**config.mk**
```make
export PLATFORM = asap7
export DESIGN_NAME = lagd_spi_host
export DESIGN_NICKNAME = d
export VERILOG_FILES = /design/src/rtl/lagd_spi_host.sv
export SDC_FILE = /design/constraint.sdc
export NUM_CORES = 1
export LEC_CHECK = 0
export BUFFER_PORTS_ARGS = -buffer_cell BUFx3_ASAP7_75t_R
export CAP_MARGIN = 20
export CORE_MARGIN = 1
export CORE_UTILIZATION = 53
export CORNER = BC
export DETAILED_ROUTE_END_ITERATION = 6
export HOLD_SLACK_MARGIN = 15.0
export PLACE_DENSITY = 0.78
export SLEW_MARGIN = 20
export SYNTH_ARGS = -nofsm -noshare
export SYNTH_HDL_FRONTEND = slang
export SYNTH_SLANG_ARGS = --single-unit
export TNS_END_PERCENT = 5
```
**constraint.sdc**
```tcl
# times in ps, capacitances in fF
create_clock -name clk_i -period 199 [get_ports clk_i]
set_input_delay 59.7 -clock clk_i [delete_from_list [all_inputs] [get_ports clk_i]]
set_output_delay 59.7 -clock clk_i [all_outputs]
set_load 1 [all_outputs]
```
**src/rtl/lagd_spi_host.sv**
```systemverilog
// SPI mode-0 master turning 32-bit word read/write requests into bridge frames.
// Latency: ClkDiv*(2*(72+dummy)+2) + 1 cycles from accept to rsp_valid_o; CsGap more to ready.
// Backpressure: one request at a time; req_ready_o is low from accept until the CS gap ends.
module lagd_spi_host #(
  parameter int unsigned ClkDiv      = 4,
  parameter int unsigned DummyCycles = 32,
  parameter logic [7:0]  CmdWrite    = 8'h02,
  parameter logic [7:0]  CmdRead     = 8'h0B,
  parameter int unsigned CsGap       = 2
) (
  input  logic        clk_i,
  input  logic        rst_i,
  input  logic        req_valid_i,
  output logic        req_ready_o,
  input  logic        req_we_i,
  input  logic [31:0] req_addr_i,
  input  logic [31:0] req_wdata_i,
  output logic        rsp_valid_o,
  output logic [31:0] rsp_rdata_o,
  output logic        busy_o,
  output logic        spi_sck_o,
  output logic        spi_csn_o,
  output logic        spi_mosi_o,
  input  logic        spi_miso_i
);

  localparam logic [3:0] S_IDLE  = 4'd0;
  localparam logic [3:0] S_SETUP = 4'd1;
  localparam logic [3:0] S_CMD   = 4'd2;
  localparam logic [3:0] S_ADDR  = 4'd3;
  localparam logic [3:0] S_WDATA = 4'd4;
  localparam logic [3:0] S_DUMMY = 4'd5;
  localparam logic [3:0] S_RDATA = 4'd6;
  localparam logic [3:0] S_HOLD  = 4'd7;
  localparam logic [3:0] S_GAP   = 4'd8;

  localparam logic [7:0]  DivLast = 8'(ClkDiv - 1);
  localparam logic [5:0]  DumLast = 6'((DummyCycles == 0) ? 0 : DummyCycles - 1);
  localparam logic [15:0] GapLast = 16'(CsGap - 1);

  logic [3:0]  r_state;
  logic [7:0]  r_div;
  logic [5:0]  r_bit;
  logic [15:0] r_gap;
  logic        r_sck;
  logic        r_csn;
  logic        r_mosi;
  logic        r_ready;
  logic        r_we;
  logic [31:0] r_addr;
  logic [31:0] r_wdata;
  logic [31:0] r_tx;
  logic [31:0] r_rx;
  logic        r_rsp_vld;
  logic [31:0] r_rsp_dat;

  logic        w_wrap;
  logic        w_shift;
  logic        w_rise;
  logic        w_fall;
  logic [7:0]  w_cmd;

  assign w_wrap  = (r_div == DivLast);
  assign w_shift = (r_state == S_CMD) || (r_state == S_ADDR) || (r_state == S_WDATA) ||
                   (r_state == S_DUMMY) || (r_state == S_RDATA);
  assign w_rise  = w_shift && w_wrap && !r_sck;
  assign w_fall  = w_shift && w_wrap && r_sck;
  assign w_cmd   = req_we_i ? CmdWrite : CmdRead;

  assign req_ready_o = r_ready;
  assign rsp_valid_o = r_rsp_vld;
  assign rsp_rdata_o = r_rsp_dat;
  assign busy_o      = (r_state != S_IDLE);
  assign spi_sck_o   = r_sck;
  assign spi_csn_o   = r_csn;
  assign spi_mosi_o  = r_mosi;

  // Frame sequencer: divider, SCK generation, bit shifting and phase transitions.
  always_ff @(posedge clk_i) begin
    if (rst_i) begin
      r_state   <= S_IDLE;
      r_div     <= '0;
      r_bit     <= '0;
      r_gap     <= '0;
      r_sck     <= 1'b0;
      r_csn     <= 1'b1;
      r_mosi    <= 1'b0;
      r_ready   <= 1'b0;
      r_we      <= 1'b0;
      r_addr    <= '0;
      r_wdata   <= '0;
      r_tx      <= '0;
      r_rx      <= '0;
      r_rsp_vld <= 1'b0;
      r_rsp_dat <= '0;
    end else begin
      r_rsp_vld <= 1'b0;
      case (r_state)
        S_IDLE: begin
          r_div <= '0;
          if (req_valid_i && r_ready) begin
            r_we    <= req_we_i;
            r_addr  <= req_addr_i;
            r_wdata <= req_wdata_i;
            r_tx    <= {w_cmd, 24'd0};
            r_mosi  <= w_cmd[7];
            r_csn   <= 1'b0;
            r_ready <= 1'b0;
            r_state <= S_SETUP;
          end else begin
            r_ready <= 1'b1;
          end
        end
        S_SETUP: begin
          r_div <= w_wrap ? 8'd0 : r_div + 8'd1;
          if (w_wrap) begin
            r_bit   <= 6'd7;
            r_state <= S_CMD;
          end
        end
        S_CMD, S_ADDR, S_WDATA, S_DUMMY, S_RDATA: begin
          r_div <= w_wrap ? 8'd0 : r_div + 8'd1;
          if (w_wrap) r_sck <= ~r_sck;
          if (w_rise && (r_state == S_RDATA)) r_rx <= {r_rx[30:0], spi_miso_i};
          if (w_fall) begin
            if (r_bit != 6'd0) begin
              r_bit  <= r_bit - 6'd1;
              r_tx   <= r_tx << 1;
              r_mosi <= r_tx[30];
            end else begin
              // Last falling edge of a phase flows straight into the next phase.
              r_bit  <= 6'd31;
              r_tx   <= '0;
              r_mosi <= 1'b0;
              case (r_state)
                S_CMD: begin
                  r_tx    <= r_addr;
                  r_mosi  <= r_addr[31];
                  r_state <= S_ADDR;
                end
                S_ADDR: begin
                  if (r_we) begin
                    r_tx    <= r_wdata;
                    r_mosi  <= r_wdata[31];
                    r_state <= S_WDATA;
                  end else if (DummyCycles == 0) begin
                    r_state <= S_RDATA;
                  end else begin
                    r_bit   <= DumLast;
                    r_state <= S_DUMMY;
                  end
                end
                S_DUMMY: r_state <= S_RDATA;
                default: r_state <= S_HOLD;
              endcase
            end
          end
        end
        S_HOLD: begin
          r_div <= w_wrap ? 8'd0 : r_div + 8'd1;
          if (w_wrap) begin
            r_csn     <= 1'b1;
            r_rsp_vld <= 1'b1;
            r_rsp_dat <= r_we ? 32'd0 : r_rx;
            r_gap     <= '0;
            r_state   <= S_GAP;
          end
        end
        S_GAP: begin
          r_gap <= r_gap + 16'd1;
          if (r_gap == GapLast) begin
            r_ready <= 1'b1;
            r_state <= S_IDLE;
          end
        end
        default: r_state <= S_IDLE;
      endcase
    end
  end

endmodule

```
# == After elaboration in Yosys (flattened, before gate mapping) ==
# Index checks and enable logic that the tools add are counted.
# classes
n_bitwise,2
reduce_logical,32
mux,38
eq_ne,16
n_addsub,3
# ops
cell,count
31-bit two-way mux,4
31-bit one-hot mux with 2 select lines,2
32-bit two-way mux,1
16-bit one-hot mux with 2 select lines,1
4-bit two-way mux,7
4-bit one-hot mux with 5 select lines,1
6-bit two-way mux,3
16-bit by 1-bit adder with 16-bit output (second input constant),1
16-bit by 1-bit == test with 1-bit output (second input constant),1
4-bit by 3-bit == test with 1-bit output (second input constant),4
16-bit two-way mux,1
8-bit one-hot mux with 2 select lines,1
2-bit != test (second input constant),6
6-bit one-hot mux with 2 select lines,1
2-bit AND reduction,6
2-bit nonzero test,6
1-bit two-way mux,10
3-bit one-hot mux with 3 select lines,1
3-bit AND reduction,3
8-bit by 1-bit adder with 8-bit output (second input constant),1
4-bit by 2-bit == test with 1-bit output (second input constant),2
8-bit by 2-bit == test with 1-bit output (second input constant),1
8-bit two-way mux,1
1-bit one-hot mux with 2 select lines,4
other kinds (14),22
# word_totals
ff_bits,199
input_bits,69
elab_cells,106

# == Depth between registers and ports, before layout ==
# Gate-level depths: netlist of run 1.
# depth
word_depth,9
ltp_mapped,9

# == Worst setup path before layout of run 1 ==
# No wires, ideal clock.
# synth_timing
path_kind,reg2reg
start,register r_state[0]
end,register r_tx[18]
required_ps,183.9
path_stages_with_launch,9
path_buffers,3
arrival_time_ps,196.8
setup_time_ps,15.1
slack_ps,-12.9
cell_sequence,DFFHQNx1 BUFx3 OR2x2 OR3x1 BUFx6f BUFx6f OAI22x1 OA211x2 OA21x2
# synth_via
elab_chain_len,9
elab_cells_between_ends,21
classes_between,eq/ne: 7; mux: 4; reduce/logical: 10
# synth_lines
item,line_no,text
from (decl),41,logic [3:0] r_state;
from (signal assigned),81,r_state <= S_IDLE;
from (signal assigned),109,r_state <= S_SETUP;
from (signal assigned),118,r_state <= S_CMD;
4-bit by 2-bit == test with 1-bit output,"64, 98, 135",
1-bit logical OR (3 in a row),64,assign w_shift = (r_state == S_CMD) || (r_state == S_ADDR) || (r_state == S_WDATA) ||
1-bit logical OR,65,(r_state == S_DUMMY) || (r_state == S_RDATA);
1-bit logical AND (2 in a row),67,assign w_fall = w_shift && w_wrap && r_sck;
2-bit != test (no line),-,
3-bit AND reduction (no line),-,
to (signal assigned),105,"r_tx <= {w_cmd, 24'd0};"
to (signal assigned),128,r_tx <= r_tx << 1;
to (signal assigned),137,r_tx <= r_addr;
to (decl),52,logic [31:0] r_tx;
# Parallel ways exist; a longest one is shown, timed or not. The select of a mux whose other input is x is not followed.
# A chain may end at the register's enable or synchronous reset.

# == Worst setup path in the final report of run 1 ==
# layout_timing
start,register r_state[3]
end,output busy_o
# layout_via
elab_chain_len,1
# layout_lines
item,line_no,text
4-bit nonzero test,73,assign busy_o = (r_state != S_IDLE);
to (decl),20,"output logic busy_o,"
# No other way between the ends.

==> results.toml, run 1 <==
[outcome]
outcome = "complete, but fails checks"
violations = "negative setup slack"

[cts]
clk_path_buf_depth = 2
path_clk_slew_ps = 18
cts.sink_count = 199
cts_made_buffers = 17
htreeDepth = 4
cts_tree = "done"
clk_latency_ps = 66
cts_root_buffer = "BUFx4"

[power]
intPower_mw = 3.03
ir_worst_vdd_mv = 10.7
swShare_pct = 33.2
powerDensity_nw_per_um2 = 28200
power_mw = 4.53
leakagePower_nw = 113
p_seq_share_pct = 42.5
p_switching_mw = 1.50
clkPwrFrac_pct = 29.3
p_comb_share_pct = 28.2

[critical_path]
arrival_ps = 170
max_stage_delay_ps = 43
crit_path_frequent_cell = "BUFx3"
required_ps = 139
crit_type = "reg2out"
endpoint_kind = "output pin"
worstReg2RegEnd = "r_tx[3]$_SDFFE_PP0P_"
crit_chain = "AND4x2 -> INVx2 -> BUFx3 -> BUFx3"
crit_path_start_kind = "flop"
r2r_cells = 7
worstPathMaxFanout = 2
r2r-start = "r_state[3]$_SDFFE_PP0P_"
reg2reg_slack_ps = -12
cpMaxStageDelayCell = "DFFHQNx2"

[drt]
drc = 0
finalWirelength_um = 2450
vias = 9075
drt_iter0_drc = 235
ant_nets = 0
firstDrtPassIters = 4
wl_per_cell_um = 1.92
avgViaCountPerCell = 7.13

[yosys]
syn_area_um2 = 129
synth_cell_types = 39
synthesis.nets = 987
avgSynthCellArea_um2 = 0.141
ys_seq_area_share_pct = 44.9
synth_cells = 918
synth_seq_cells = 199
ys_warn_count = 1

[final_layout]
drive_gt1_share_pct = 47.8
finalInstanceArea_um2 = 161
final_cells = 1272
num-fill-cells = 1070
multi_input_area_um2 = 62.3
area_delta_synth_final_pct = 24.5
final_nets = 1214
ff_latch_area_um2 = 58.0
diodes = 0

[grt]
gr-usage-all-layers_pct = 9.57
grt_max_degree = 70
grt_pass1_wl_um = 3930
first_global_vias = 8500
overflow = 0

[sta]
drv_slew = 0
rsz0062_at_grt = "true"
fin_setup_tns_ps = -879
fmax_mhz = 4360
fin_skew_ps = 6.23
hold_ws_ps = 22.3
tightest_slew_ps = 73.0
finalSetupViolations = 115
hold_violations = 0
finalCritPeriodShare_pct = 115
relSlewSlack_pct = 77.2
min_period_ps = 229
setup_slack_ps = -30.3

[hold_path]
hold_depth = 3
min_to = "r_addr[12]$_SDFFE_PP0P_"
min_path_type = "in2reg"
min_from = "req_addr_i[12]"

[placement]
place_area_um2 = 145
dp.final_hpwl_um = 1570
io_buffers = 106
dp.cells = 1154
place.gp.congestion = 0.544

[die]
die_w_um = 17.6
die_y_um = 17.6
core_area_um2 = 239
io_pins = 107
core.rowCount = 57
dieArea_um2 = 310
start_util_pct = 54.0

[job]
drv_cap = 0
[Yosys cell counts (all sizes together)]
| library cell | n | area [um2] |
|---|---|---|
| AND4 | 9 | 0.933 |
| OAI21 | 9 | 1.05 |
| OR5 | 3 | 0.350 |
| BUF | 77 | 7.17 |
| OA221 | 1 | 0.233 |
| INV | 75 | 3.30 |
| AOI211 | 4 | 0.700 |
| OR2 | 7 | 0.612 |
| AND5 | 2 | 0.233 |
| DFFHQN | 199 | 58.0 |
| AO21 | 15 | 1.31 |
| XNOR2 | 2 | 0.321 |
| NOR3 | 2 | 0.321 |
| NOR2 | 40 | 3.50 |
| NAND3 | 3 | 0.481 |
| AND3 | 24 | 2.23 |
| OAI22 | 62 | 9.04 |
| AO32 | 1 | 0.117 |
| AOI21 | 7 | 0.816 |
| OA211 | 138 | 16.1 |
| NAND2 | 141 | 12.4 |
| OA21 | 41 | 4.18 |
| AO31 | 1 | 0.233 |
| XOR2 | 4 | 0.642 |
| AOI22 | 1 | 0.146 |
| AO221 | 1 | 0.146 |
| OR3 | 24 | 2.10 |
| AND2 | 12 | 1.05 |
| OR4 | 12 | 1.22 |
| AOI221 | 1 | 0.204 |
[power by group through the flow]
stage	registers [mW]	logic, mW	clock network [mW]
after floorplan	1.97	0.911	0
after global placement	1.98	1.08	0
after detailed placement	1.98	1.08	0
after CTS	1.92	1.20	1.34
after global routing	1.93	1.33	1.38
final	1.92	1.28	1.33
[logic make-up after synthesis]
kind of cell	Yosys count	synth area share, %
flops	199	44.9
simple gates	279	19.7
buf+inv	152	8.10
compound gates	282	26.5
xor+xnor	6	0.745
[sequential cells by signal (all words and copies together), names as in the netlist]
signal / cells
r_addr: 32
spi_csn_o: 1
r_we: 1
spi_mosi_o: 1
r_gap: 16
rsp_rdata_o: 32
rsp_valid_o: 1
r_bit: 6
r_wdata: 32
r_rx: 32
spi_sck_o: 1
r_tx: 31
req_ready_o: 1
r_state: 4
r_div: 8
[metrics by stage]
stage          setup slack [ps]  util, %
6_report                  -30.3     67.2
4_1_cts                   -30.1     66.3
3_5_place_dp              -13.6     60.4
5_1_grt                   -35.3     67.2
2_1_floorplan             -9.52        -
3_3_place_gp              -9.68     60.4
[metal layers]
metal / wire [um] / up-vias / part of all wire (%) / global-route usage [%]
M4: 210 / 64 / 8.6 / 2.91
M1: - / 3676 / - / -
M2: 973 / 4873 / 40 / 22.3
M7: 0 / - / 0 / 0
M5: 64 / 0 / 2.6 / 2.33
M6: 0 / 0 / 0 / 0
M3: 1200 / 462 / 49 / 19.2
[worst max-delay path: cells and delay by family (launching register included)]
kind / cells / cell delay (ps)
and+or+nand+nor: 1 / 30
buffers and inverters: 3 / 31
DFF: 1 / 43
[worst max path at each step]
stage | startpoint | to | slack (ps) | cells after the start
after floorplan | r_state[0]$_SDFFE_PP0P_ | r_tx[18]$_SDFFE_PP0P_ | -10 | 8
after global placement | r_state[1]$_SDFFE_PP0P_ | r_tx[10]$_SDFFE_PP0P_ | -10 | 7
after detailed placement | r_state[1]$_SDFFE_PP0P_ | r_tx[13]$_SDFFE_PP0P_ | -14 | 7
after CTS | r_state[3]$_SDFFE_PP0P_ | busy_o | -30 | 4
after global routing | r_state[1]$_SDFFE_PP0P_ | busy_o | -35 | 4
final | r_state[3]$_SDFFE_PP0P_ | busy_o | -30 | 4
[placed cells by master, fill, tap and decap left out, types with 2 or more instances in the layout]
master,Yosys,final
DFFHQNx1,199,198
BUFx3,14,175
OA211x2,138,139
NAND2x1,140,132
INVx1,74,70
BUFx2,43,68
OAI22x1,62,62
OA21x2,41,41
NOR2x1,40,40
BUFx6f,17,36
OR3x1,24,21
AND3x1,22,19
BUFx10,0,16
OR4x1,12,12
AO21x1,15,12
AND2x2,12,10
OAI21x1,9,9
NAND2x2,1,9
AND4x1,8,7
OR2x2,7,7
AOI21x1,7,7
INVx2,1,5
AND3x4,1,5
AOI211x1,4,4
XOR2x2,4,4
AO21x2,0,3
OR5x1,3,3
INVx6,0,3
CKINVDCx8,0,3
AND4x2,1,2
AND2x4,0,2
OR3x2,0,2
NAND3x1,3,2
XNOR2x2,2,2
AND5x1,2,2
INVx8,0,2
CKINVDCx12,0,2
CKINVDCx9p33,0,2
BUFx4f,2,2
BUFx12f,0,2
[repair_timing]
| item | 4_1_cts | 5_1_grt |
|---|---|---|
| hold endpoints to repair | 69 | 1 |
| hold buffers | 67 | 1 |
| cloned | 4 | 2 |
| pin swaps | 19 | 28 |
| setup buffers | 7 | 6 |
| gates resized for setup | 28 | 22 |
| endpoints found under the setup margin | 104 | 172 |
[final cells by class]
type | count | share of cell area, %
clock buffer | 17 | 2.09
clock inverter | 15 | 2.57
inverter | 75 | 2.09
multi-input combinational | 569 | 38.8
sequential | 199 | 36.1
tap | 114 | 2.07
timing repair buffer | 283 | 16.3
Note: power is estimated with default switching activity, not from simulation.
==> run 2, diff against run 1 <==
- ABC_AREA: not set -> 1
- CORE_UTILIZATION: 53 -> 54
==> results.toml, run 2 <==
[yosys]
avgSynthCellArea_um2 = 0.129
synth_cells = 1072
yosys.area_share.xor_xnor_pct = 0.348
ys_async_sr_fraction_pct = 0
synth_comb_area_leader = "compound AO/OA/AOI/OAI gates"
synth-compound-area-share_pct = 28.3
yosys.area_share.simple_pct = 19.8
netlist_top_cells_count = "DFFHQNx1, INVx1, NAND2x1, NOR2x1, OA21x2"
synth_top_cell_area_share_pct = 41.9
synth.most_common_cell = "DFFHQNx1"
synth_area_leaders = "DFFHQNx1, NAND2x1, NOR2x1, OA211x2, OA21x2"
syn_area_um2 = 138
ys_seq_area_share_pct = 41.9
synth_cell_types = 37
synth_seq_cells = 199
synthesis.nets = 1141
synthAdderAreaFrac_pct = 0
ys_warn_count = 1
synth_top_area_cell = "DFFHQNx1"
synthFlopType = "DFFHQNx1"

[placement]
place.gp.congestion = 0.556
place_area_um2 = 157
dp.final_hpwl_um = 1900
io_buffers = 106

[outcome]
outcome = "complete, but fails checks"
violations = "negative setup slack"

[sta]
drv_slew = 0
finalCritPeriodShare_pct = 119
min_period_ps = 237
hold_violations = 0
relSlewSlack_pct = 65.4
tightest_slew_ps = 111
finalSetupViolations = 91
fmax_mhz = 4220
setup_slack_ps = -37.9
fin_skew_ps = 6.37
rsz0062_at_grt = "true"

[die]
start_util_pct = 54.4
io_pins = 107
core.rowCount = 59
die_y_um = 18.0
core_area_um2 = 255
die_w_um = 18.0
dieArea_um2 = 324

[cts]
cts_tree = "done"
cts.sink_count = 199
cts_root_buffer = "BUFx4"
htreeDepth = 4
clk_latency_ps = 66
cts_made_buffers = 17
clk_path_buf_depth = 2
path_clk_slew_ps = 18

[critical_path]
crit_path_frequent_cell = "BUFx6f"
crit_type = "reg2out"
crit_path_start_kind = "flop"
arrival_ps = 177
max_stage_delay_ps = 45
cpMaxStageDelayCell = "DFFHQNx2"
r2r-start = "r_state[2]$_SDFFE_PP0P_"
crit_family = "flip-flops"
worstPathMaxFanout = 3
endpoint_kind = "output pin"
reg2reg_slack_ps = -27
required_ps = 139
worst-path-buf-inv = 3
crit_chain = "BUFx6f -> AND3x4 -> NAND2x2 -> BUFx6f -> BUFx6f"
worstReg2RegEnd = "r_tx[26]$_SDFFE_PP0P_"
r2r_cells = 12

[drt]
avgViaCountPerCell = 6.90
wl_m4_um = 247
vias = 9925
wl_m3_um = 1370
wl_per_cell_um = 1.88
drc = 0
firstDrtPassIters = 3
wl_m2_um = 1040
drt_iter0_drc = 211
finalWirelength_um = 2710
ant_nets = 0
top_layer = "M5"

[final_layout]
final_common_cell = "DFFHQNx1"
area_delta_synth_final_pct = 23.8
post-route-util_pct = 67.3
num-fill-cells = 1223
diodes = 0
most-common-layout-cells = "DFFHQNx1, BUFx3, INVx1"
drive_gt1_share_pct = 40.5
finalInstanceArea_um2 = 171
final_nets = 1376

[grt]
grt_max_degree = 38
first_global_vias = 9350
gr-usage-all-layers_pct = 10.0
overflow = 0
grt_pass1_wl_um = 4360

[power]
powerDensity_nw_per_um2 = 31800
ir_worst_vdd_mv = 12.8
leakagePower_nw = 119

[hold_path]
min_from = "spi_miso_i"
hold_depth = 3
min_path_type = "in2reg"
min_to = "r_rx[0]$_SDFFE_PP0P_"

[job]
drv_cap = 0
## run 2: cell types whose count changed after synthesis, moves of 33 or more
cell,before,now
INVx1,74,157
OA211x2,138,67
OAI22x1,62,4
NOR2x1,40,94
AOI21x1,7,50
AO21x1,15,49
OAI21x1,9,42
## run 2: worst register-to-register path, stage delays in order, from the launching register on
cell,delay (ps)
DFFHQNx2,44
BUFx6f,14
BUFx3,12
BUFx6f,12
NAND2x2,9
NOR2x2,12
NOR2x2,13
BUFx6f,18
OR3x1,27
BUFx6f,18
AOI21x1,15
NAND2x1,9
AOI21x1,9
## run 2: per-stage QoR
| step | std cells | hold WS (ps) | worst slack (ps) | total power, mW | setup TNS (ps) |
|---|---|---|---|---|---|
| 2_1_floorplan | 1072 | 42.4 | -4.36 | 3.59 | -313 |
| 3_3_place_gp | 1329 | 42.8 | -1.81 | 4.02 | -41.0 |
| 3_5_place_dp | 1329 | 43.3 | -6.03 | 4.04 | -154 |
| 4_1_cts | 1430 | 15.3 | -42.3 | 5.39 | -350 |
| 5_1_grt | 1438 | 17.2 | -44.1 | 5.60 | -1587 |
| 6_report | 1438 | 18.6 | -37.9 | 5.45 | -995 |
## run 2: timing repair
action / in CTS / in global routing
setup buffers: 4 / 4
cloned: 0 / 2
hold buffers: 65 / 2
pin swaps: 7 / 44
resized for setup: 9 / 20
setup endpoints to repair: 36 / 152
endpoints found under the hold margin: 66 / 2
## run 2: final cells by class
class	count	area, um2	share of cell area (%)
Inverter	168	7.70	4.49
Sequential cell	199	58.1	33.9
Clock buffer	18	3.60	2.10
Timing Repair Buffer	284	26.4	15.4
Clock inverter	14	4.05	2.36
Tap cell	118	3.44	2.01
Multi-Input combinational cell	637	68.1	39.7
## run 2: per-layer routing
layer / track usage [%] / vias to the layer above
M7: 0 / -
M6: 0 / 0
M5: 1.66 / 0
M4: 3.01 / 62
M3: 20.8 / 476
M2: 23.3 / 5369
M1: - / 4018
## run 2: logic make-up (layout without fill, tap and decap cells)
logic type	count (synthesis)	count (layout)
AO/OA/AOI/OAI	348	348
XOR/XNOR	3	3
buffers and inverters	236	484
flip-flops	199	199
AND/OR/NAND/NOR	286	286
## run 2: report_power, final
group / internal (mW) / switching (mW) / leakage (nW)
combinational: 0.922 / 1.27 / 80.4
sequential: 1.81 / 0.131 / 32.8
clock: 0.601 / 0.717 / 5.38
## run 2: how the worst max path moves through the flow
stage | from | end | cells after the start | slack, ps
final | r_state[2]$_SDFFE_PP0P_ | busy_o | 5 | -38
after global routing | r_state[2]$_SDFFE_PP0P_ | busy_o | 5 | -44
after CTS | r_state[2]$_SDFFE_PP0P_ | busy_o | 5 | -42
after detailed placement | r_state[2]$_SDFFE_PP0P_ | r_state[0]$_SDFFE_PP0P_ | 9 | -6
after global placement | r_state[2]$_SDFFE_PP0P_ | r_state[0]$_SDFFE_PP0P_ | 9 | -2
after floorplan | r_div[0]$_SDFFE_PP0P_ | r_rx[10]$_SDFFE_PP0P_ | 8 | -4
==> run 3, diff against run 2 <==
- SETUP_SLACK_MARGIN: not set -> 10.0
==> results.toml, run 3 (synthesized netlist as in run 2, its figures left out) <==
[outcome]
outcome = "complete, but fails checks"
violations = "negative setup slack"

[drt]
avgViaCountPerCell = 6.91
firstDrtPassIters = 4
wl_m2_um = 1010
drt_iter0_drc = 254
wl_per_cell_um = 1.91
drc = 0
finalWirelength_um = 2720
wl_m4_um = 234
vias = 9826
ant_nets = 0
wl_m3_um = 1380

[grt]
grt_pass1_wl_um = 4370
overflow = 0
grt_max_degree = 43
gr-usage-all-layers_pct = 10.2
first_global_vias = 9377

[final_layout]
diodes = 0
drive_gt1_share_pct = 40.1
area_delta_synth_final_pct = 21.9
final_cells = 1423
finalInstanceArea_um2 = 169
final_nets = 1362
most-common-layout-cells = "DFFHQNx1, BUFx3, INVx1"
final_common_cell = "DFFHQNx1"

[cts]
htreeDepth = 4
cts_tree = "done"
clk_path_buf_depth = 2
cts_root_buffer = "BUFx4"
cts_made_buffers = 17
path_clk_slew_ps = 14
cts.sink_count = 199
clk_latency_ps = 66

[sta]
drv_slew = 0
fmax_mhz = 4210
finalCritPeriodShare_pct = 119
rsz0062_at_grt = "true"
hold_violations = 0
min_period_ps = 237
relSlewSlack_pct = 76.1
hold_ws_ps = 19.0
fin_setup_tns_ps = -1667
tightest_slew_ps = 76.4
setup_slack_ps = -38.3
finalSetupViolations = 135
fin_skew_ps = 6.93

[placement]
dp.cells = 1318
place_area_um2 = 155
io_buffers = 106
dp.final_hpwl_um = 1900
place.gp.congestion = 0.560

[critical_path]
endpoint_kind = "output pin"
worstPathMaxFanout = 3
worst-path-buf-inv = 3
max_stage_delay_ps = 44
cpMaxStageDelayCell = "DFFHQNx2"
required_ps = 139
crit_path_frequent_cell = "BUFx6f"
crit_chain = "BUFx3 -> AND3x4 -> NAND2x2 -> BUFx6f -> BUFx6f"
arrival_ps = 178
crit_family = "flip-flops"
crit_path_start_kind = "flop"
crit_type = "reg2out"

[job]
drv_cap = 0

[die]
core_area_um2 = 255
dieArea_um2 = 324
core.rowCount = 59
start_util_pct = 54.4
die_w_um = 18.0
die_y_um = 18.0
io_pins = 107

[hold_path]
min_path_type = "in2reg"

[power]
powerDensity_nw_per_um2 = 32000
leakagePower_nw = 116
ir_worst_vdd_mv = 15.4
power_mw = 5.41
-- run 3: changes by cell type in the layout (fill, tap and decap cells not counted), sizes merged --
cell / before / now
INV: 172 / 175
BUF: 302 / 290
CKINVDC: 10 / 4
-- run 3: final timing paths --
check                           from                     to  slack [ps]  cells past startpoint
min                         req_we_i      r_we$_SDFFE_PP0P_          19                      2
max reg2reg  r_state[2]$_SDFFE_PP0P_   r_tx[3]$_SDFFE_PP0P_         -27                     12
min reg2reg    r_bit[5]$_SDFFE_PP0P_  r_bit[5]$_SDFFE_PP0P_          42                      1
max          r_state[2]$_SDFFE_PP0P_                 busy_o         -38                      5
-- run 3: report_power, final --
group | total [mW] | internal, mW | switching (mW)
sequential | 1.95 | 1.82 | 0.130
clock | 1.33 | 0.672 | 0.653
combinational | 2.13 | 0.898 | 1.24
total | 5.41 | 3.39 | 2.02
-- run 3: metrics by stage --
stage	util, %	worst slack, ps
floorplan	-	2.41
global placement	61.1	-4.76
detailed placement	61.1	-5.58
CTS	65.9	-39.6
global route	66.3	-43.7
finish	66.3	-38.3
-- run 3: timing repair --
| item | in CTS | in global routing |
|---|---|---|
| pin swaps | 6 | 89 |
| hold buffers | 65 | 0 |
| setup endpoints to repair | 188 | 212 |
| gates cloned | 1 | 1 |
| setup buffers | 5 | 2 |
| endpoints found under the hold margin | 65 | 0 |
| resized for setup | 15 | 14 |
-- run 3: area by class of cell --
cell class,instances,area (um2)
clock buffer,20,4.32
clock inverter,11,2.29
fill,1195,85.9
inverter,168,7.76
multi-input combinational,637,67.8
sequential,199,58.1
tap,118,3.44
timing repair buffer,270,25.0
-- run 3: worst reg2reg max path, delay by kind of cell, from the launching register on --
| kind | cells | stage delay (ps) |
|---|---|---|
| flops | 1 | 44 |
| buf+inv | 6 | 90 |
| compound gates | 3 | 48 |
| simple gates | 3 | 33 |
-- run 3: per-layer routing --
metal	vias up	share of wire, %	global-route usage (%)
M7	-	0	0
M6	0	0	0
M5	0	3.4	2.49
M4	92	8.6	2.73
M3	465	51	20.8
M2	5278	37	23.7
M1	3991	-	-
